File: config.mk
export PLATFORM = ihp-sg13g2
export DESIGN_NAME = add_share_arb
export DESIGN_NICKNAME = d
export VERILOG_FILES = /design/src/rtl/add_share_arb.sv
export SDC_FILE = /design/constraint.sdc
export NUM_CORES = 1
export LEC_CHECK = 0
export BUFFER_PORTS_ARGS = -buffer_cell sg13g2_buf_2
export CAP_MARGIN = 20
export CORE_UTILIZATION = 51
export DETAILED_ROUTE_END_ITERATION = 7
export PLACE_DENSITY = 0.83
export SKIP_CTS_REPAIR_TIMING = 1
export SYNTH_ARGS = -nofsm -noshare
export SYNTH_HDL_FRONTEND = slang
export SYNTH_SLANG_ARGS = --single-unit
File: constraint.sdc
create_clock -name clk -period 1.4 [get_ports clk]
set_input_delay 0.07 -clock clk [delete_from_list [all_inputs] [get_ports clk]]
set_output_delay 0.07 -clock clk [all_outputs]
set_load 0.005 [all_outputs]
File: src/rtl/add_share_arb.sv
// add_share_arb: round-robin arbiter that time-shares one multi-cycle 32-bit
// carry-lookahead adder among NREQ requesters. The adder's final sum XOR reads
// the live operands, so operands are latched at grant and held until the
// result has been captured. Results are returned tagged with the requester ID.
// Optional grant statistics are enabled by defining ADD_SHARE_STATS_EN.
`timescale 1ns/1ps

module add_share_arb #(
    parameter int unsigned NREQ    = 4,
    parameter int unsigned IDW     = 2,
    parameter int unsigned ADD_LAT = 5
) (
    input  logic                 clk,
    input  logic                 rst,
    input  logic [NREQ-1:0]      req_valid,
    input  logic [NREQ*32-1:0]   req_a,
    input  logic [NREQ*32-1:0]   req_b,
    input  logic [NREQ-1:0]      req_cin,
    output logic [NREQ-1:0]      req_ready,
    output logic                 rsp_valid,
    output logic [IDW-1:0]       rsp_id,
    output logic [31:0]          rsp_sum,
    output logic                 rsp_cout,
    output logic [31:0]          add_a,
    output logic [31:0]          add_b,
    output logic                 add_cin,
    input  logic [31:0]          add_sum,
    input  logic                 add_cout,
`ifdef ADD_SHARE_STATS_EN
    input  logic [IDW-1:0]       stat_sel,
    input  logic                 stat_clr,
    output logic [15:0]          stat_cnt,
`endif
    output logic                 busy
);

    localparam int unsigned CNTW = (ADD_LAT > 2) ? $clog2(ADD_LAT) : 1;
    localparam logic [CNTW-1:0] CNT_LOAD = CNTW'(ADD_LAT - 1);

    localparam logic [1:0] ST_IDLE  = 2'd0;
    localparam logic [1:0] ST_ISSUE = 2'd1;
    localparam logic [1:0] ST_WAIT  = 2'd2;
    localparam logic [1:0] ST_DONE  = 2'd3;

    logic [1:0]      state;
    logic [1:0]      state_d;
    logic [CNTW-1:0] cnt;
    logic [CNTW-1:0] cnt_d;
    logic [IDW-1:0]  ptr;
    logic [IDW-1:0]  id_q;
    logic [IDW-1:0]  sel_idx;
    logic [IDW-1:0]  cand;
    logic            sel_found;
    logic            grant_en;
    logic            done_en;

    // Pick the first valid requester at or after the round-robin pointer
    always_comb begin
        sel_found = 1'b0;
        sel_idx   = '0;
        cand      = '0;
        for (int unsigned k = 0; k < NREQ; k++) begin
            cand = IDW'((32'(ptr) + k) % NREQ);
            if (!sel_found && req_valid[cand]) begin
                sel_found = 1'b1;
                sel_idx   = cand;
            end
        end
    end

    // Next-state, wait counter and grant/done strobes
    always_comb begin
        state_d   = state;
        cnt_d     = cnt;
        req_ready = '0;
        grant_en  = 1'b0;
        done_en   = 1'b0;
        case (state)
            ST_IDLE: begin
                if (sel_found) begin
                    req_ready[sel_idx] = 1'b1;
                    grant_en           = 1'b1;
                    state_d            = ST_ISSUE;
                end
            end
            ST_ISSUE: begin
                cnt_d   = CNT_LOAD;
                state_d = ST_WAIT;
            end
            ST_WAIT: begin
                cnt_d = cnt - CNTW'(1);
                if (cnt <= CNTW'(1)) begin
                    state_d = ST_DONE;
                end
            end
            ST_DONE: begin
                done_en = 1'b1;
                state_d = ST_IDLE;
            end
            default: begin
                state_d = ST_IDLE;
            end
        endcase
    end

    // State and wait-counter registers
    always_ff @(posedge clk) begin
        if (rst) begin
            state <= ST_IDLE;
            cnt   <= '0;
        end else begin
            state <= state_d;
            cnt   <= cnt_d;
        end
    end

    // Operand hold, ID tag, result capture and pointer advance
    always_ff @(posedge clk) begin
        if (rst) begin
            add_a     <= '0;
            add_b     <= '0;
            add_cin   <= 1'b0;
            id_q      <= '0;
            ptr       <= '0;
            rsp_valid <= 1'b0;
            rsp_id    <= '0;
            rsp_sum   <= '0;
            rsp_cout  <= 1'b0;
        end else begin
            rsp_valid <= done_en;
            if (grant_en) begin
                add_a   <= req_a[32'(sel_idx)*32 +: 32];
                add_b   <= req_b[32'(sel_idx)*32 +: 32];
                add_cin <= req_cin[sel_idx];
                id_q    <= sel_idx;
            end
            if (done_en) begin
                rsp_sum  <= add_sum;
                rsp_cout <= add_cout;
                rsp_id   <= id_q;
                ptr      <= IDW'((32'(id_q) + 32'd1) % NREQ);
            end
        end
    end

    assign busy = (state != ST_IDLE);

`ifdef ADD_SHARE_STATS_EN
    logic [15:0] stat_q [NREQ];

    // Per-requester saturating grant counters; a clear beats a same-cycle grant
    always_ff @(posedge clk) begin
        if (rst || stat_clr) begin
            for (int unsigned i = 0; i < NREQ; i++) begin
                stat_q[i] <= '0;
            end
        end else if (grant_en && (stat_q[sel_idx] != 16'hFFFF)) begin
            stat_q[sel_idx] <= stat_q[sel_idx] + 16'd1;
        end
    end

    assign stat_cnt = stat_q[stat_sel];
`endif

endmodule
# Word level (Yosys, flattened, before mapping)
# Cells that the tools add are included.
# W data, S select, Z words.
[word_totals] ff_bits=110 latch_bits=0 mem_bits_rw=0 romBits=0 input_bits=299 output_inout_bits=106 elab_cells=70 mem_count=0
[op_classes] addsub=5 mul=0 n_div=0 n_lt_le_gt_ge=7 n_eq_ne=5 n_shift=2 mux=29 n_bitwise=0 n_reduce_logical=11
[ops] op="$shiftx A128 B8 Y32" count=2
[ops] op="$lt A2 B3 Y1 const B" count=5
[ops] op="$mux W1" count=13
[ops] op="$mux W2" count=6
[ops] op="$bmux W1 S2" count=5
[ops] op="$mux W4" count=2
[ops] op="$pmux W2 S4" count=1
[ops] op="$pmux W3 S2" count=1
[ops] op="$add A2 B1 Y2 const B" count=2
[ops] op="$add A2 B2 Y2 const B" count=2
[ops] op="$eq A2 B2 Y1 const B" count=2
[ops] op="$logic_and A1 B1 Y1" count=4
[ops] op="$ne A2 B2 Y1 const B" count=2
[ops] op="$reduce_bool A2 Y1" count=2
[ops] op="$le A3 B1 Y1 const B" count=1
[ops] op="$logic_not A1 Y1" count=3
[ops] op="$sub A3 B1 Y3 const B" count=1
[ops] op="$demux W1 S2" count=1
[ops] op="$eq A2 B1 Y1 const B" count=1
[ops] op="$ge A2 B1 Y1 const B" count=1
[ops] op="$logic_not A2 Y1" count=1
[ops] op="$reduce_and A2 Y1" count=1

# Logic depth before layout (Yosys ltp)
# Gate-level depths: netlist of run 1.
[logic_depth] word_depth=18 mapped_depth=10 depth_no_buf=5

# Least setup slack after synthesis of run 1
# OpenSTA, ideal clock, no wires.
[synth_path] kind="reg2reg" startpoint="register state[0]" endpoint="register add_b[14]" setup_ns=0.126 arrival_ns=1.016 required_time_ns=1.274 setup_slack_ns=0.257 stages_incl_launch_ff=11 path_buffers=5 synth_period_minus_slack_ns=1.143 path_cell_list="dfrbpq_1 -> buf_16 -> or2_1 -> buf_4 -> or2_1 -> buf_8 -> buf_16 -> buf_16 -> a21oi_2 -> nand2_2 -> o21ai_1"
[synth_between] elab_chain_len=2
[synth_rtl] element="start, declared" line="45" rtl="logic [1:0] state;"
[synth_rtl] element="start signal, assigned" line="112" rtl="state <= state_d;"
[synth_rtl] element="$logic_not A2 Y1" line="78" rtl="case (state)"
[synth_rtl] element="$mux W1" line="78"
[synth_rtl] element="end signal, assigned" line="133" rtl="add_b <= req_b[32'(sel_idx)*32 +: 32];"
[synth_rtl] element="end, declared" line="25" rtl="output logic [31:0] add_b,"
# No other way between the ends.
# A chain may end at the register's enable or synchronous reset.

# Worst setup path after layout of run 1
[layout_path] startpoint="register ptr[1]" endpoint="output req_ready[0]"
[layout_between] elab_chain_len=18 word_cells_on_any_way=32 cone_classes="3 x add/sub; 2 x order compare; 20 x mux; 7 x reduce/logical"
[layout_rtl] element="start, declared" line="49" rtl="logic [IDW-1:0] ptr;"
[layout_rtl] element="start signal, assigned" line="141" rtl="ptr <= IDW'((32'(id_q) + 32'd1) % NREQ);"
[layout_rtl] element="branches (longest 16 deep; another with $lt A2 B3 Y1)"
[layout_rtl] element="$mux W4 (*)" line="80" rtl="if (sel_found) begin"
[layout_rtl] element="$mux W4 (*)" line="78"
[layout_rtl] element="end, declared" line="19" rtl="output logic [NREQ-1:0] req_ready,"
# Mark *: on every way between the ends. The select of a mux whose other input is x is not followed.

==> results.ini, run 1 <==
[worst_setup_path]
arrival_ns=1.28
r2r-end=add_a[11]
path_max_fanout=8
rr_worst_depth=7
worstReg2RegStart=ptr[1]
crit_slowest_cell=dfrbpq_2
path_delay_family=compound AO/OA/AOI/OAI gates
cp_slowest_stage_delay_ns=0.23
worstSetupPathType=reg2out
cp_num_buf_inv=3
crit_path_start_kind=register
r2r_setup_slack_ns=0.08
path_cells=a21o_1, a21oi_1, o21ai_1, buf_4, buf_8, and3_1, buf_2
end_kind=primary output
required_ns=1.33

[synth]
ys_ff_latch=110
synth_area_sq_um=15500
synth_xor_area_frac=0.00281
synth_cell_type_count=31
synth_compound_area_frac=0.305
synth_comb_area_leader=compound AO/OA/AOI/OAI gates
netlist_instances=1254
yosys.area_share.simple=0.168
synth-seq-area-share=0.347
synthMuxAreaShare=0
synth_largest_area_cell=dfrbpq_1
yosysWarnings=1
synth_top_area_share=0.347
synthTopCellsByArea=dfrbpq_1 (35%), o21ai_1 (15%), a21oi_1 (13%), inv_1 (7.0%), nand2_1 (6.5%)
avgSynthCellArea_sq_um=12.4

[clock_tree]
cts_buffer_depth=2
clockRootBuffer=buf_8
insertion_delay_ns=0.31
numCtsBuffers=17
cts.sinks=110
cts_max_level=4
tritoncts=built
clk_pin_slew_ns=0.03

[die]
ios=405
dieHeight_um=209
num_rows=45
die_area_sq_um=43900
die_w_um=209
core_sq_um=29600
nWellTaps=0
start_util=0.525

[detailed_routing]
vias=11000
drt_iter0_drc=786
wire_per_inst_um=26.7
first_pass_iters=5
drc=0
routed_via_density=5.70
ant_nets=0
wl_mm=51.7

[sta]
slew_headroom=0.889
fin_crit_sh=0.963
finalHoldViolCount=1
tightest_slew_ns=0.279
slew_violations=0
fmax_mhz=742
hold_ws_ns=-0.00772
drv_fanout=1
finalSetupViolCount=0
period_needed_ns=1.35
setup_tns_ns=0
rsz0062_at_grt=true
skew_ns=0.00612

[placed_design]
io_buffers=404
dpl.hpwl_mm=40.3
gp_congestion=0.630
placed_area_sq_um=20000

[outcome]
status=finished, violations left
violations=negative hold slack, max-fanout violations

[power]
worst_ir_drop_vdd_mv=11.2
total_leakage_power_nw=637
power_density_nw_per_um2=528

[run]
maxCapViolCount=0

[cells_and_area]
multi_input_area_sq_um=7390
drive_above_1_share=0.255
seqCellArea_sq_um=5390
layout.nets=2238
area_delta_synth_final_pct=41.4
fin_area_sq_um=22000
diodes=0
fill_cells=1394

[worst_hold_path]
holdPathEnd=add_a[23]
hp-start=req_a[23]
hold_depth=3
hp-class=in2reg

[global_routing]
grt_overflow=0
grt_pass1_wl_mm=71.4
grt_max_degree=17
grt_pass1_vias=10300
antenna_found_initial=0
grt_usage=0.142

[report_power, final]
group	internal, mW	total (mW)	switching (mW)
clock network	1.72	2.65	0.932
logic	1.52	3.57	2.05
registers	5.14	5.38	0.244
total	8.37	11.6	3.22
[worst max-delay path by stage]
| stage | from | to | slack, ns | depth (start not counted) |
|---|---|---|---|---|
| global route | ptr[1] | req_ready[0] | -0.04 | 7 |
| detailed placement | ptr[1] | add_b[20] | 0.06 | 7 |
| finish | ptr[1] | req_ready[0] | 0.05 | 7 |
| CTS | ptr[1] | req_ready[0] | -0.18 | 7 |
| floorplan | state[0] | add_b[14] | 0.26 | 10 |
| global placement | ptr[1] | add_a[30] | 0.13 | 7 |
[through the flow]
stage           util  std cells  setup WS, ns  power, mW
6_report       0.743       1939        0.0525       11.6
5_1_grt        0.743       1939       -0.0414       12.1
4_1_cts        0.701       1862        -0.177       11.4
3_5_place_dp   0.676       1843        0.0624       8.74
3_3_place_gp   0.676       1842         0.127       8.61
2_1_floorplan      -       1363         0.257       7.51
[per-layer routing]
layer | GRT usage | routed length (um) | up-vias
Metal5 | 0 | 112 | -
Metal4 | 0.00450 | 3790 | 10
Metal3 | 0.226 | 22600 | 521
Metal2 | 0.350 | 25200 | 5074
Metal1 | - | - | 5442
[synth_stat cells]
cell type and n:
a21o_1 3, a21oi_1 220, a21oi_2 17, a221oi_1 3
and2_1 66, and3_1 2, and4_1 1, buf_1 34
buf_16 4, buf_2 34, buf_4 22, buf_8 25
dfrbpq_1 110, inv_1 201, nand2_1 138, nand2_2 1
nand2b_1 5, nand3_1 4, nand4_1 1, nor2_1 12
nor2_2 2, nor2b_1 3, nor2b_2 1, nor3_1 70
nor4_2 2, o21ai_1 265, or2_1 3, or4_1 1
tiehi 1, xnor2_1 2, xor2_1 1
[placed cells by master (no fill, tap or decap), types with 4 or more instances in the layout]
| cell type | count |
|---|---|
| buf_2 | 431 |
| o21ai_1 | 265 |
| a21oi_1 | 220 |
| inv_1 | 203 |
| buf_1 | 161 |
| nand2_1 | 138 |
| tiehi | 110 |
| dfrbpq_1 | 108 |
| nor3_1 | 69 |
| and2_1 | 66 |
| dlygate4sd3_1 | 64 |
| a21oi_2 | 17 |
| buf_16 | 16 |
| nor2_1 | 12 |
| buf_8 | 12 |
| buf_4 | 9 |
| nand2b_1 | 5 |
| nand3_1 | 4 |
[worst min-delay path, delay by kind of cell]
| kind | cells | cell delay, ns |
|---|---|---|
| AO/OA/AOI/OAI | 2 | 0.13 |
| buffers and inverters | 1 | 0.06 |
[flip-flops by register name, summed over array words and instances (netlist names)]
register   flops
id_q           2
rsp_cout       1
rsp_sum       32
add_a         32
state          2
ptr            2
rsp_valid      1
cnt            3
add_b         32
add_cin        1
rsp_id         2
[cell families after synthesis]
logic type	count (synthesis)
AO/OA/AOI/OAI	508
flip-flops	110
AND/OR/NAND/NOR	312
XOR/XNOR	3
other	1
buffers and inverters	320
[cell type report]
| cell class | count | area share |
|---|---|---|
| multi-input combinational | 823 | 0.337 |
| timing repair buffer | 676 | 0.297 |
| sequential | 110 | 0.246 |
| inverter | 201 | 0.0498 |
| tie | 110 | 0.0364 |
| clock buffer | 17 | 0.0341 |
| clock inverter | 2 | 0.000496 |
Note: power is estimated with default switching activity, not from simulation.
==> run 2, diff against run 1 <==
Settings changed: SETUP_SLACK_MARGIN set to 0.4.
==> run 2 against run 1 <==
  * The flow finishes with violations (negative hold slack, max-fanout violations, negative setup slack)
  * Global-route usage shrank 0.31 points
  * First-iteration DRC count grew 37%
  * Sequential share of layout area shrank 2.6 points
  * Critical endpoint is now add_a[22]
==> results.ini, run 2 (synthesis results as in run 1) <==
[outcome]
status=finished, violations left
violations=negative hold slack, max-fanout violations, negative setup slack

[global_routing]
grt_pass1_vias=10200  ; -0.93%
grt_usage=0.139  ; -0.00307
grt_pass1_wl_mm=70.2  ; -1.7%
antenna_found_initial=0  ; unchanged
grt_max_degree=17  ; unchanged
grt_overflow=0  ; unchanged

[run]
maxCapViolCount=0  ; unchanged

[die]
nWellTaps=0  ; unchanged
num_rows=45  ; unchanged
dieHeight_um=209  ; unchanged
die_w_um=209  ; unchanged
ios=405  ; unchanged
core_sq_um=29600  ; unchanged
die_area_sq_um=43900  ; unchanged
start_util=0.525  ; unchanged

[cells_and_area]
multi_input_area_sq_um=8100  ; +9.5%
final_cell_mix=buf_2 (457), o21ai_1 (265), inv_1 (203)
fill_cells=1037  ; -26%
layout.nets=2285  ; +2.1%
layout_commonest_cell=buf_2
drive_above_1_share=0.354  ; +0.0989
seqCellArea_sq_um=5400  ; about the same
largestRegisters=add_a: 32 flops, add_b: 32 flops, rsp_sum: 32 flops
area_delta_synth_final_pct=58.2
diodes=0  ; unchanged

[clock_tree]
clk_pin_slew_ns=0.03  ; about the same
cts_buffer_depth=2  ; unchanged
numCtsBuffers=17  ; unchanged
insertion_delay_ns=0.30  ; about the same
cts.sinks=110  ; unchanged
cts_max_level=4  ; unchanged
clockRootBuffer=buf_8
tritoncts=built

[detailed_routing]
ant_nets=0  ; unchanged
metal2Wirelength_mm=28.5  ; +13%
route.top_layer_used=Metal5
drc=0  ; unchanged
route.metal3.wl_mm=24.0  ; +6.3%
first_pass_iters=5  ; unchanged
wire_per_inst_um=29.0  ; +8.8%
wl_mm=58.0  ; +12%
drt_iter0_drc=1076  ; +37%
wl_metal4_mm=5.53  ; +46%
routed_via_density=5.97  ; +4.9%
vias=11900  ; +8.1%

[power]
switching_share=0.288  ; +0.00970
power_density_nw_per_um2=521  ; -1.4%
power_switching_mw=3.68  ; +14%
total_leakage_power_nw=576  ; -9.7%
pwr-share-clk=0.220  ; -0.008
pwr-share-comb=0.358  ; +0.050
intPower_mw=9.11  ; +8.8%
seqPwrFrac=0.422  ; -0.042
power_mw=12.8  ; +10%
worst_ir_drop_vdd_mv=9.03  ; -20%

[placed_design]
gp_congestion=0.633  ; +0.41%
io_buffers=404  ; unchanged
dpl.hpwl_mm=39.6  ; -1.9%

[worst_hold_path]
hold_depth=3  ; unchanged
hp-class=in2reg
hp-start=req_a[16]
holdPathEnd=add_a[16]

[sta]
skew_ns=0.00419  ; -0.00193 ns
fin_crit_sh=1.03  ; +0.0656
slew_violations=0  ; unchanged
drv_fanout=1  ; unchanged
slew_headroom=0.900  ; +0.0108
finalHoldViolCount=1  ; unchanged
fmax_mhz=695  ; -6.4%
setup_ws_ns=-0.0394  ; -0.0918 ns
tightest_slew_ns=0.252  ; -0.0270 ns
hold_ws_ns=-0.00481  ; +0.00290 ns
finalSetupViolCount=2  ; +2
rsz0062_at_grt=true
period_needed_ns=1.44  ; +0.0918 ns

[worst_setup_path]
worstSetupPathType=reg2reg
end_kind=register
cp_num_buf_inv=6  ; +3
path_cells=buf_1, buf_2, nor2b_2, a221oi_1, buf_4, buf_8, buf_16, buf_16, nor3_1, o21ai_1, o21ai_1
crit_slowest_cell=dfrbpq_2
path_max_fanout=8  ; unchanged
cp_slowest_stage_delay_ns=0.23  ; about the same
worstReg2RegStart=ptr[0]
crit_path_start_kind=register
required_ns=1.57  ; +0.24 ns
r2r-end=add_a[22]
path_delay_family=buffers and inverters
arrival_ns=1.61  ; +0.33 ns
r2r_setup_slack_ns=-0.04  ; -0.12 ns
rr_worst_depth=11  ; +4

==> run 2: worst min-delay path: cells and delay by family <==
kind / cells / cell delay [ns]
AO/OA/AOI/OAI: 2 / 0.13
buffers and inverters: 1 / 0.06
==> run 2: layer usage <==
metal	GRT usage	vias up
Metal1	-	5548
Metal2	0.337	5618
Metal3	0.224	770
Metal4	0.00500	8
Metal5	0	-
==> run 2: final cells by class <==
type,count,area share
tie cells,110,0.0325
clock buffers,30,0.0344
repair buffers,723,0.338
multi-input cells,823,0.330
inverters,201,0.0446
clock inverters,2,0.000443
flip-flops and latches,110,0.220
==> run 2: worst max-delay path by stage <==
stage / startpoint / to / slack [ns] / cells after the start
final: ptr[0] / add_a[22] / -0.04 / 11
after global routing: ptr[0] / add_a[22] / -0.13 / 11
after CTS: ptr[1] / req_ready[2] / -0.15 / 6
after detailed placement: req_valid[0] / id_q[0] / 0.02 / 10
after global placement: req_valid[1] / add_a[21] / 0.09 / 9
after floorplan: state[0] / add_b[10] / 0.28 / 10
==> run 2: power groups by stage <==
stage          registers [mW]  logic (mW)  clock network (mW)
3_5_place_dp             5.41        3.45                   0
4_1_cts                  5.37        3.48                2.81
6_report                 5.40        4.58                2.81
3_3_place_gp             5.38        3.38                   0
2_1_floorplan            5.36        2.27                   0
5_1_grt                  5.44        4.90                2.95
==> run 2: stage by stage <==
step | setup slack [ns] | std cells | setup TNS, ns | cell area [sq um] | util
after global routing | -0.135 | 1999 | -0.940 | 24500 | 0.831
after floorplan | 0.279 | 1363 | 0 | 16500 | -
after global placement | 0.0872 | 1833 | 0 | 20100 | 0.681
final | -0.0394 | 1999 | -0.0438 | 24500 | 0.831
after detailed placement | 0.0240 | 1834 | 0 | 20100 | 0.681
after CTS | -0.146 | 1866 | -0.290 | 21000 | 0.710
